===== src/rtl/bch_syndrome_serial_pkg.sv =====
// Shared parameters, types and GF(2^m) helpers for the serial BCH syndrome generator.
package bch_syndrome_serial_pkg;

    localparam int unsigned M      = 4;
    localparam int unsigned KMax   = 5;
    localparam int unsigned D      = 7;
    localparam int unsigned N      = 15;
    localparam int unsigned IrrPol = 19;
    localparam int unsigned T      = (D - 1) / 2;
    localparam int unsigned T2     = 2 * T;
    localparam int unsigned PtrW   = 4;

    typedef logic [M-1:0]    data_t;
    typedef logic [PtrW-1:0] ptr_t;
    typedef data_t [1:T]     odd_t;
    typedef data_t [1:T2]    syn_t;

    function automatic int unsigned clogb2(input int unsigned x);
        int unsigned r;
        r = 0;
        while ((32'd1 << r) < x) r++;
        return r;
    endfunction

    localparam int unsigned CntW = clogb2(N + 1);

    // Shift-and-add multiply, reducing by the primitive polynomial each step.
    function automatic data_t gf_mult_a_by_b(input data_t a, input data_t b);
        data_t p;
        data_t s;
        p = '0;
        s = a;
        for (int i = 0; i < int'(M); i++) begin
            if (b[i]) p = p ^ s;
            s = s[M-1] ? ((s << 1) ^ data_t'(IrrPol)) : (s << 1);
        end
        return p;
    endfunction

    function automatic syn_t gen_alpha_tab();
        syn_t  tab;
        data_t a;
        a = data_t'(1);
        for (int i = 1; i <= int'(T2); i++) begin
            a      = gf_mult_a_by_b(a, data_t'(2));
            tab[i] = a;
        end
        return tab;
    endfunction

    localparam syn_t AlphaTab = gen_alpha_tab();

endpackage


===== src/rtl/bch_syndrome_serial_expand.sv =====
// Expands odd syndromes to the full S_1..S_t2 set by GF squaring, plus zero detect.
module bch_syndrome_expand
    import bch_syndrome_serial_pkg::*;
(
    input  odd_t odd_i,
    output syn_t syn_o,
    output logic zero_o
);

    syn_t full;

    // S_2j = S_j^2 in characteristic 2; lower indices are always filled first.
    always_comb begin
        full = '0;
        for (int i = 1; i <= int'(T2); i++) begin
            if (i % 2 == 1) full[i] = odd_i[(i + 1) / 2];
            else            full[i] = gf_mult_a_by_b(full[i / 2], full[i / 2]);
        end
    end

    assign syn_o  = full;
    assign zero_o = (full == '0);

endmodule


===== src/rtl/bch_syndrome_serial.sv =====
// Bit-serial BCH syndrome generator: Horner accumulators for odd syndromes, then a
// hold stage and an output stage that squares out the even syndromes.
module bch_syndrome_serial
    import bch_syndrome_serial_pkg::*;
(
    input  logic iclk,
    input  logic ireset,
    input  logic iclkena,
    input  logic ival,
    input  logic isop,
    input  logic ieop,
    input  logic idat,
    input  ptr_t iptr,
    output logic osyndrome_val,
    output ptr_t osyndrome_ptr,
    output syn_t osyndrome,
    output logic ozero,
    output logic olen_err
);

    localparam logic [CntW-1:0] CntMax = '1;
    localparam logic [CntW-1:0] CntN   = CntW'(N);

    odd_t            acc_q, acc_d, acc_step;
    logic            active_q, active_d;
    logic [CntW-1:0] cnt_q, cnt_d;
    ptr_t            ptr_q, ptr_d;

    odd_t            hold_q, hold_d;
    ptr_t            hold_ptr_q, hold_ptr_d;
    logic            hold_len_q, hold_len_d;
    logic            hold_val_q, hold_val_d;

    syn_t            syn_full, out_syn_q;
    logic            syn_zero, out_zero_q, out_len_q, out_val_q;
    ptr_t            out_ptr_q;

    // Constant multiply by alpha^(2j-1); idat enters as the new lowest coefficient.
    always_comb begin
        for (int j = 1; j <= int'(T); j++) begin
            acc_step[j] = gf_mult_a_by_b(acc_q[j], AlphaTab[2*j-1]) ^ data_t'(idat);
        end
    end

    always_comb begin
        acc_d      = acc_q;
        active_d   = active_q;
        cnt_d      = cnt_q;
        ptr_d      = ptr_q;
        hold_d     = hold_q;
        hold_ptr_d = hold_ptr_q;
        hold_len_d = hold_len_q;
        hold_val_d = 1'b0;
        if (ival) begin
            if (isop) begin
                for (int j = 1; j <= int'(T); j++) acc_d[j] = data_t'(idat);
                cnt_d    = CntW'(1);
                ptr_d    = iptr;
                active_d = !ieop;
            end else if (active_q) begin
                acc_d = acc_step;
                cnt_d = (cnt_q == CntMax) ? cnt_q : cnt_q + CntW'(1);
                if (ieop) active_d = 1'b0;
            end
            if (ieop && (isop || active_q)) begin
                hold_d     = acc_d;
                hold_ptr_d = ptr_d;
                hold_len_d = (cnt_d != CntN);
                hold_val_d = 1'b1;
            end
        end
    end

    bch_syndrome_expand u_expand (
        .odd_i  (hold_q),
        .syn_o  (syn_full),
        .zero_o (syn_zero)
    );

    always_ff @(posedge iclk or posedge ireset) begin
        if (ireset) begin
            acc_q      <= '0;
            active_q   <= 1'b0;
            cnt_q      <= '0;
            ptr_q      <= '0;
            hold_q     <= '0;
            hold_ptr_q <= '0;
            hold_len_q <= 1'b0;
            hold_val_q <= 1'b0;
            out_syn_q  <= '0;
            out_zero_q <= 1'b0;
            out_len_q  <= 1'b0;
            out_ptr_q  <= '0;
            out_val_q  <= 1'b0;
        end else if (iclkena) begin
            acc_q      <= acc_d;
            active_q   <= active_d;
            cnt_q      <= cnt_d;
            ptr_q      <= ptr_d;
            hold_q     <= hold_d;
            hold_ptr_q <= hold_ptr_d;
            hold_len_q <= hold_len_d;
            hold_val_q <= hold_val_d;
            out_val_q  <= hold_val_q;
            if (hold_val_q) begin
                out_syn_q  <= syn_full;
                out_zero_q <= syn_zero;
                out_len_q  <= hold_len_q;
                out_ptr_q  <= hold_ptr_q;
            end
        end
    end

    assign osyndrome_val = out_val_q;
    assign osyndrome_ptr = out_ptr_q;
    assign osyndrome     = out_syn_q;
    assign ozero         = out_zero_q;
    assign olen_err      = out_len_q;

endmodule


===== config.mk =====
export PLATFORM = ihp-sg13g2
export DESIGN_NAME = bch_syndrome_serial
export DESIGN_NICKNAME = d
export VERILOG_FILES = /design/src/rtl/bch_syndrome_serial_pkg.sv /design/src/rtl/bch_syndrome_serial_expand.sv /design/src/rtl/bch_syndrome_serial.sv
export SDC_FILE = /design/constraint.sdc
export NUM_CORES = 1
export LEC_CHECK = 0
export ABC_AREA = 1
export BUFFER_PORTS_ARGS = -buffer_cell sg13g2_buf_2
export CAP_MARGIN = 20
export CORE_ASPECT_RATIO = 1.4
export CORE_MARGIN = 22
export CORE_UTILIZATION = 57
export CTS_CLUSTER_DIAMETER = 40
export DETAILED_ROUTE_END_ITERATION = 16
export PLACE_DENSITY = 0.81
export SLEW_MARGIN = 20
export SYNTH_ARGS = -nofsm -noshare
export SYNTH_HDL_FRONTEND = slang
export SYNTH_HIERARCHICAL = 1
export SYNTH_SLANG_ARGS = --single-unit
export TNS_END_PERCENT = 20

===== constraint.sdc =====
create_clock -name iclk -period 2.27 [get_ports iclk]
set_clock_uncertainty 0.15 [all_clocks]
set_input_delay 0 -clock iclk [delete_from_list [all_inputs] [get_ports iclk]]
set_output_delay 0 -clock iclk [all_outputs]
set_load 0.02 [all_outputs]

==> impl_metrics.csv, run 1 <==
group,metric,value,unit
finish,drive_gt1_share,17.2,%
logic_synthesis,synthTopCellsByCount,"dfrbpq_1, a21oi_1, nor2_1, nand2_1, mux2_1",
clock_tree,root_buffer,"buf_4",
critical_path,critical-path-top-delay-family,"buffers and inverters",
worst_hold_path,hp-class,"primary input to flip-flop",
logic_synthesis,syn_inst,335,
timing,max_freq,609,MHz
critical_path,path_max_fanout,8,
floorplan,die_x,131,µm
logic_synthesis,synth.area.top_cells,"dfrbpq_1, mux2_1, a21oi_1",
finish,nets,421,
timing,worst_slew_pin_slew,0.230,ns
clock_tree,worstSkewPairLatency,0.33,ns
timing,finalMaxSlewViolations,0,
logic_synthesis,synth.most_common_cell,"dfrbpq_1",
placed_design,gp_congestion,0.496,
floorplan,io_pins,42,
clock_tree,clk_pin_slew_worst_paths,0.03,ns
floorplan,rows,31,
grt,grt_max_degree,17,
critical_path,cp_common_cell,"dlygate4sd3_1",
timing,final_hold_viol_count,0,
timing,drv_fanout,1,
drt,finalWirelength,9620,µm
grt,antenna_found_initial,0,
drt,drtAntennaViolNets,0,
logic_synthesis,synth_warnings,4,
timing,tns,0,ns
drt,drc,0,
clock_tree,ctsResizeCount,0,
logic_synthesis,ys_seq_area_share,57.0,%
clock_tree,htree_num_levels,4,
timing,fin_crit_sh,72.4,%
drt,avgViaCountPerCell,5.79,
clock_tree,cts_tree,"done",
finish,antennaDiodeCount,0,
logic_synthesis,syn-num-nets,346,
grt,grt_remaining_overflow,0,
timing,finalSetupViolCount,0,
finish,area_delta_synth_final,16.7,%
logic_synthesis,yosysUniqueCellTypes,27,
placed_design,portBuffers,41,
pwr,power_density,549,nW/µm²
logic_synthesis,yosysTopAreaCellShare,57.0,%
grt,grt_pass1_vias,2448,
critical_path,worstSetupEndpointType,"flip-flop",
floorplan,die_area,21600,µm²
floorplan,n_tap_cell,0,
status,failed_checks,"max-fanout violations",
timing,holdWs,0.121,ns
clock_tree,cts.sink_count,70,
job,maxCapViolCount,0,
logic_synthesis,avgSynthCellArea,17.9,µm²
critical_path,crit_arrival,1.71,ns
critical_path,critPathBufInv,5,
clock_tree,postCtsSetupBuffers,0,
grt,grt_first_pass_wirelength,15700,µm
floorplan,die_height,166,µm
timing,fin_crit,1.64,ns
pwr,vdd_drop_max,2730,µV
critical_path,critPathMaxStageDelay,0.39,ns
grt,grt_usage,6.60,%
placed_design,hpwl,7080,µm
timing,rsz0062_at_grt,"false",
logic_synthesis,synth_seq_cells,70,
floorplan,start_util,59.4,%
status,status,"complete, but fails checks",
drt,drtPass1Iterations,4,
drt,vias,2421,
critical_path,required,2.34,ns
logic_synthesis,synth_area,6010,µm²
critical_path,path_class,"primary input to flip-flop",
timing,maxSlewHeadroom,90.8,%
pwr,leakagePower,246,nW
drt,first_iter_violations,125,
critical_path,cp-start-kind,"primary input",
critical_path,crit_path_cell_trace,"dlygate4sd3_1, buf_2, nand2_2, nor2_2, buf_1, nand2_1, dlygate4sd3_1, o21ai_1, dlygate4sd3_1",
logic_synthesis,synthFlopType,"dfrbpq_1",
drt,post_drt_wl_per_cell,23.0,µm
logic_synthesis,synth_top_area_cell,"dfrbpq_1",
clock_tree,cts_inserted_buffers,17,
clock_tree,cts_max_path_buffers,2,
critical_path,crit_path_top_delay_cell,"dlygate4sd3_1",
floorplan,core_area,10100,µm²
[final timing paths]
check,startpoint,to,slack (ns),cells after the start
setup / recovery,iclkena,ptr_q[3],0.63,9
min in group asynchronous,ireset,olen_err,0.25,3
hold reg to reg,osyndrome_ptr[3],osyndrome_ptr[3],0.14,2
max in group asynchronous,ireset,cnt_q[3],1.12,6
hold / removal,iclkena,osyndrome_val,0.12,3
setup reg to reg,active_q,acc_q[0],0.82,7
[final cells by class]
cell class,count,area [µm²]
clock buffer,17,392
multi-input combinational,204,2080
timing repair buffer,88,880
clock inverter,10,54.4
sequential,70,3430
inverter,29,172
fill,457,3110
[worst reg2reg max path: cells and delay by family, from the launching register on]
kind,cells,stage delay [ns]
flops,1,0.29
buf+inv,2,0.57
simple gates,5,0.33
[routing by layer]
| layer | global-route usage, % | share of wire [%] | wire length [µm] |
|---|---|---|---|
| Metal2 | 19.2 | 61 | 5890 |
| Metal5 | 0 | 0.042 | 4 |
| Metal3 | 8.73 | 37 | 3550 |
| Metal4 | 0.0446 | 1.8 | 177 |
[through the flow]
step	total power (W)	setup slack [ns]	cell area (µm²)	util (%)	cells
floorplan	0.00273	0.691	6010	-	335
global placement	0.00294	0.963	6270	62.0	373
detailed placement	0.00297	0.890	6270	62.0	373
CTS	0.00388	0.652	7010	69.3	418
global route	0.00402	0.571	7010	69.3	418
finish	0.00385	0.627	7010	69.3	418
[placed cells by master, fill, tap and decap left out]
cell / n
buf_8: 16
mux2_1: 29
buf_2: 43
dlygate4sd3_1: 18
inv_4: 2
nor3_1: 3
nand2b_1: 1
a21oi_2: 2
o21ai_1: 21
and2_1: 2
buf_1: 27
buf_4: 1
inv_2: 2
nor2_1: 41
a21o_1: 2
nand2_2: 3
nor2b_2: 1
nand3b_1: 1
a21oi_1: 43
xnor2_1: 7
nor2_2: 2
xor2_1: 6
nand3_1: 3
a22oi_1: 2
nand2_1: 35
dfrbpq_1: 70
inv_1: 35
[registers in the layout, summed over array words and instances, names as in the netlist]
name	cells
osyndrome_val	1
hold_len_q	1
ptr_q	4
cnt_q	4
hold_ptr_q	4
olen_err	1
osyndrome	24
acc_q	12
ozero	1
active_q	1
osyndrome_ptr	4
hold_q	12
hold_val_q	1
[where the power goes]
| group | total (W) | internal [W] | switching, W |
|---|---|---|---|
| registers | 0.00225 | 0.00210 | 0.000152 |
| clock network | 0.000872 | 0.000543 | 0.000328 |
| logic | 0.000723 | 0.000350 | 0.000373 |
[logic make-up (layout without fill, tap and decap cells)]
logic type	Yosys count	count (layout)	share of synthesized area [%]
compound gates	70	70	10.9
xor+xnor	13	13	3.14
flops	70	70	57.0
buf+inv	61	144	8.27
simple gates	92	92	11.9
mux	29	29	8.75
[timing repair]
item	4_1_cts	5_1_grt
hold buffers	18	0
setup endpoints to repair	0	0
endpoints found under the hold margin	37	0
No activity file was read; power rests on OpenSTA's default activity.
==> run 2: changes to the inputs <==
- clock period: 2.27 -> 1.7 ns (I/O delays scaled with it)
==> run 2 against run 1 <==
- the flow still finishes with violations (max-fanout violations)
- utilization up 0.57 points
- clock power grew 34%
- largest power group unchanged
- critical path type is now flip-flop to flip-flop
- worst setup slack got worse by 0.54 ns
- sequential share of layout area is 0.40 points lower
- design area grew 0.83%
- flip-flop and latch count did not move
- power grew 34%
- cell count grew 1.7%
- first-iteration DRC count up 32%
==> impl_metrics.csv, run 2 (synthesis gave the netlist of run 1 again) <==
group,metric,value,unit
status,status,"complete, but fails checks",
status,failed_checks,"max-fanout violations",
drt,post_drt_wl_per_cell,23.2,µm
timing,finalSetupViolCount,0,
critical_path,crit_path_end,"hold_q[4]",
clock_tree,cts_inserted_buffers,17,
drt,first_iter_violations,165,
job,maxCapViolCount,0,
timing,finalMaxSlewViolations,0,
finish,largest_reg_flops,24,
critical_path,crit_arrival,1.66,ns
worst_hold_path,hp-class,"primary input to flip-flop",
clock_tree,worstSkewPairLatency,0.33,ns
critical_path,worstSetupEndpointType,"flip-flop",
drt,drtAntennaViolNets,0,
clock_tree,cts.sink_count,70,
critical_path,crit_path_top_delay_cell,"dlygate4sd3_1",
critical_path,critical_path_depth,8,
grt,grt_pass1_vias,2512,
finish,final_common_cell,"dfrbpq_1",
critical_path,required,1.75,ns
grt,grt_first_pass_wirelength,16000,µm
drt,finalWirelength,9850,µm
pwr,p_switching,0.00115,W
critical_path,critPathMaxStageDelay,0.48,ns
drt,avgViaCountPerCell,5.82,
placed_design,hpwl,7240,µm
critical_path,startpoint,"active_q",
critical_path,reg2reg_to,"hold_q[4]",
finish,nets,428,
finish,final_cell_mix,"dfrbpq_1, a21oi_1, buf_2",
timing,rsz0062_at_grt,"false",
floorplan,die_x,131,µm
timing,drv_fanout,1,
clock_tree,ctsResizeCount,0,
timing,worst_slew_pin_slew,0.217,ns
finish,area_delta_synth_final,17.6,%
timing,tns,0,ns
critical_path,critPathBufInv,4,
pwr,vdd_drop_max,4530,µV
timing,fin_crit_sh,94.8,%
critical_path,critical-path-top-delay-family,"buffers and inverters",
pwr,leakagePower,248,nW
critical_path,r2r_slack,0.09,ns
critical_path,cp-start-kind,"flip-flop",
critical_path,path_max_fanout,8,
grt,grt_usage,6.73,%
clock_tree,clk_pin_slew_worst_paths,0.03,ns
floorplan,start_util,59.4,%
floorplan,die_height,166,µm
drt,drtPass1Iterations,4,
critical_path,crit_path_cell_trace,"inv_4, a21oi_2, nand2_2, dlygate4sd3_1, inv_2, buf_1, nor2_1, a21oi_1",
drt,vias,2472,
timing,maxSlewHeadroom,91.3,%
finish,utilization,69.8,%
grt,antenna_found_initial,0,
clock_tree,cts_max_path_buffers,2,
floorplan,n_tap_cell,0,
floorplan,die_area,21600,µm²
clock_tree,root_buffer,"buf_4",
drt,drc,0,
finish,antennaDiodeCount,0,
clock_tree,cts_hold_buf,19,
timing,final_hold_viol_count,0,
floorplan,rows,31,
timing,fin_crit,1.61,ns
grt,grt_remaining_overflow,0,
pwr,switching_share,22.3,%
floorplan,io_pins,42,
clock_tree,htree_num_levels,4,
critical_path,r2r_cells,8,
pwr,p_comb_share,18.8,%
finish,drive_gt1_share,16.7,%
clock_tree,postCtsSetupBuffers,0,
grt,grt_max_degree,17,
placed_design,portBuffers,41,
pwr,p_total,0.00515,W
pwr,power_frac_seq,58.4,%
pwr,clkPwrFrac,22.8,%
critical_path,r2r_start,"active_q",
pwr,power_density,729,nW/µm²
clock_tree,cts_tree,"done",
pwr,p_int,0.00400,W
critical_path,path_class,"flip-flop to flip-flop",
placed_design,gp_congestion,0.497,
floorplan,core_area,10100,µm²
timing,max_freq,620,MHz
## run 2: worst min path at each step
stage / to / start / cells after the start
after floorplan: hold_val_q / iclkena / 1
after global placement: active_q / ieop / 2
after detailed placement: active_q / ieop / 2
after CTS: osyndrome_val / iclkena / 3
after global routing: osyndrome_val / iclkena / 3
final: osyndrome_val / iclkena / 3
## run 2: final cells by class
| cell class | count | area, µm² |
|---|---|---|
| timing repair buffer | 95 | 938 |
| sequential | 70 | 3430 |
| inverter | 29 | 172 |
| fill | 428 | 3050 |
| multi-input combinational | 204 | 2080 |
| clock buffer | 17 | 392 |
| clock inverter | 10 | 54.4 |
## run 2: layer usage
layer / up-vias / global-route usage, % / wire, µm
Metal5: - / 0 / 0
Metal4: 0 / 0.513 / 522
Metal2: 1091 / 19.1 / 5700
Metal1: 1305 / - / -
Metal3: 76 / 8.85 / 3630
## run 2: power groups by stage
stage	logic, W	registers [W]	clock network, W
CTS	0.000983	0.00302	0.00119
global route	0.00107	0.00306	0.00126
detailed placement	0.000936	0.00303	0
global placement	0.000909	0.00302	0
floorplan	0.000499	0.00315	0
finish	0.000970	0.00301	0.00117
## run 2: metrics by stage
stage	cells	cell area [µm²]	hold slack (ns)	setup slack (ns)
after global routing	425	7070	0.0682	0.0240
after floorplan	335	6010	-0.0762	0.121
final	425	7070	0.0754	0.0881
after global placement	379	6310	0.0201	0.567
after CTS	425	7070	0.0740	0.0813
after detailed placement	379	6310	0.0258	0.517
## run 2: worst register-to-register path: cells and delay by family, from the launching register on
kind	cells	stage delay, ns
DFF	1	0.24
AOI/OAI and AO/OA	2	0.15
and+or+nand+nor	2	0.14
buffers and inverters	4	0.80
==> run 3: changes to the inputs <==
--- a/config.mk
+++ b/config.mk
@@ -7,3 +7,3 @@
 export LEC_CHECK = 0
-export ABC_AREA = 1
+export ABC_CLOCK_PERIOD_IN_PS = 1700
 export BUFFER_PORTS_ARGS = -buffer_cell sg13g2_buf_2
==> constraint.sdc (replaced) <==
create_clock -name iclk -period 1.7 [get_ports iclk]
set_clock_uncertainty 0.15 [all_clocks]
set_input_delay 0.085 -clock iclk [delete_from_list [all_inputs] [get_ports iclk]]
set_output_delay 0.085 -clock iclk [all_outputs]
set_load 0.02 [all_outputs]
==> run 3 against run 2 <==
- the run still ends with max-fanout violations unresolved
- sequential power barely moved
- register-to-register slack improved by 0.26 ns
- sequential share of layout area increased by 1.8 points
- largest cell class unchanged
==> impl_metrics.csv, run 3 <==
group,metric,value,unit
clock_tree,worstSkewPairLatency,0.34,ns
clock_tree,clk_pin_slew_worst_paths,0.03,ns
job,maxCapViolCount,0,
clock_tree,postCtsSetupBuffers,0,
grt,antenna_found_initial,0,
drt,metal4WireLength,259,µm
status,status,"complete, but fails checks",
logic_synthesis,synth_seq_cells,70,
grt,grt_remaining_overflow,0,
drt,wl_metal2,5530,µm
floorplan,die_area,21200,µm²
timing,max_freq,727,MHz
drt,wl_metal3,3540,µm
floorplan,n_tap_cell,0,
finish,largest_reg_flops,24,
clock_tree,cts_max_path_buffers,2,
logic_synthesis,yosysTopAreaCellShare,58.8,%
clock_tree,cts_inserted_buffers,17,
logic_synthesis,synth-xor-area-share,3.73,%
critical_path,worstSetupEndpointType,"flip-flop",
timing,worst_slew_pin_slew,0.329,ns
logic_synthesis,syn_inst,286,
drt,drtPass1Iterations,4,
logic_synthesis,synth_top_area_cell,"dfrbpq_1",
floorplan,io_pins,42,
critical_path,path_class,"primary input to flip-flop",
placed_design,place_area,6120,µm²
floorplan,start_util,58.6,%
drt,avgViaCountPerCell,6.00,
finish,fin_cells,367,
critical_path,crit_path_top_delay_cell,"dlygate4sd3_1",
drt,drc,0,
logic_synthesis,synth_comb_area_leader,"multiplexers",
critical_path,required,1.76,ns
timing,fin_crit_sh,80.9,%
grt,grt_first_pass_wirelength,14500,µm
critical_path,path_max_fanout,8,
timing,maxSlewHeadroom,86.9,%
finish,fillers,433,
logic_synthesis,synthFlopType,"dfrbpq_1",
logic_synthesis,synth_warnings,4,
logic_synthesis,synth_area,5830,µm²
clock_tree,cts.sink_count,70,
drt,drtAntennaViolNets,0,
clock_tree,cts_hold_buf,15,
floorplan,rows,31,
critical_path,crit_arrival,1.44,ns
finish,final_cell_mix,"dfrbpq_1, buf_2, mux2_1",
worst_hold_path,hp-class,"flip-flop to flip-flop",
timing,drv_fanout,1,
finish,final_common_cell,"dfrbpq_1",
logic_synthesis,synthTopCellsByCount,"dfrbpq_1, mux2_1, o21ai_1, buf_1, nand2_1",
drt,post_drt_wl_per_cell,25.4,µm
timing,rsz0062_at_grt,"false",
logic_synthesis,synth.area.top_cells,"dfrbpq_1, mux2_1, o21ai_1",
logic_synthesis,avgSynthCellArea,20.4,µm²
critical_path,crit_path_cell_trace,"dlygate4sd3_1, buf_2, and2_1, nand2_2, mux2_1, dlygate4sd3_1",
floorplan,die_x,129,µm
grt,grt_usage,6.40,%
clock_tree,cts_tree,"done",
timing,final_hold_viol_count,0,
timing,fin_crit,1.38,ns
finish,utilization,68.5,%
critical_path,cp_common_cell,"dlygate4sd3_1",
clock_tree,htree_num_levels,4,
logic_synthesis,yosysUniqueCellTypes,27,
logic_synthesis,ys_seq_area_share,58.8,%
placed_design,portBuffers,41,
timing,finalMaxSlewViolations,0,
finish,stdcell_area,6810,µm²
logic_synthesis,syn-num-nets,297,
placed_design,hpwl,6960,µm
status,failed_checks,"max-fanout violations",
placed_design,gp_congestion,0.461,
drt,first_iter_violations,96,
grt,grt_max_degree,17,
timing,finalSetupViolCount,0,
floorplan,die_height,164,µm
floorplan,core_area,9960,µm²
pwr,leakagePower,251,nW
clock_tree,ctsResizeCount,0,
logic_synthesis,synth_simple_gate_area_share,10.4,%
drt,vias,2201,
critical_path,r2r_slack,0.35,ns
finish,drive_gt1_share,17.7,%
pwr,vdd_drop_max,4050,µV
critical_path,cp-start-kind,"primary input",
logic_synthesis,synth.most_common_cell,"dfrbpq_1",
clock_tree,root_buffer,"buf_4",
critical_path,critPathMaxStageDelay,0.39,ns
finish,antennaDiodeCount,0,
critical_path,critPathBufInv,3,
logic_synthesis,synth_mux_area_share,12.4,%
drt,finalWirelength,9330,µm
timing,holdWs,0.131,ns
grt,grt_pass1_vias,2207,
logic_synthesis,synth_compound_area_share,8.52,%
timing,tns,0,ns
critical_path,critical-path-top-delay-family,"buffers and inverters",
finish,area_delta_synth_final,16.9,%
placed_design,dp.cells,325,
finish,nets,370,
drt,top_layer,"Metal4",
pwr,power_density,744,nW/µm²
## run 3: cell types whose count changed after synthesis, moves of 6 or more
cell / change
inv_1: -16
nand3_1: +7
nor4_1: +6
mux2_1: +11
nand2_1: -16
o21ai_1: +14
nor2_1: -37
a21oi_1: -32
nand2b_1: +7
## run 3: area by class of cell
cell class	instances	area, µm²	share of cell area (%)
Timing Repair Buffer	87	844	12.4
Clock buffer	17	392	5.75
Inverter	9	49.0	0.719
Sequential cell	70	3430	50.3
Clock inverter	10	54.4	0.799
Multi-Input combinational cell	174	2050	30.0
## run 3: where the power goes
part           total, W  internal (W)  switching [W]
sequential      0.00301       0.00280       0.000203
combinational  0.000895      0.000456       0.000439
clock           0.00117      0.000726       0.000441
## run 3: cell families after synthesis
family / Yosys count
flip-flops: 70
AND/OR/NAND/NOR: 66
AO/OA/AOI/OAI: 53
buffers and inverters: 42
multiplexers: 40
XOR/XNOR: 15
## run 3: stage by stage
step           power, W  setup slack (ns)
6_report        0.00507             0.324
5_1_grt         0.00527             0.265
4_1_cts         0.00510             0.346
3_5_place_dp    0.00389             0.464
3_3_place_gp    0.00385             0.507
2_1_floorplan   0.00359            0.0361
## run 3: worst paths after layout
| path | from | to | depth (start not counted) |
|---|---|---|---|
| worst max-delay path | iclkena | ptr_q[3] | 6 |
| worst min-delay path | hold_ptr_q[0] | hold_ptr_q[0] | 2 |
| worst max register to register | active_q | hold_val_q | 5 |
| worst min register to register | hold_ptr_q[0] | hold_ptr_q[0] | 2 |
| max in group asynchronous | ireset | osyndrome[10] | 5 |
| min in group asynchronous | ireset | osyndrome_ptr[3] | 3 |
## run 3: worst register-to-register path: stages (launching register included)
cell and delay, ns:
dfrbpq_1 0.19, buf_1 0.16, nor2_2 0.10, nand2b_2 0.19
o21ai_1 0.06, dlygate4sd3_1 0.38
## run 3: metal layers
| layer | GRT usage (%) | vias up |
|---|---|---|
| Metal1 | - | 1185 |
| Metal2 | 18.1 | 976 |
| Metal3 | 8.57 | 40 |
| Metal4 | 0 | 0 |
| Metal5 | 0 | - |
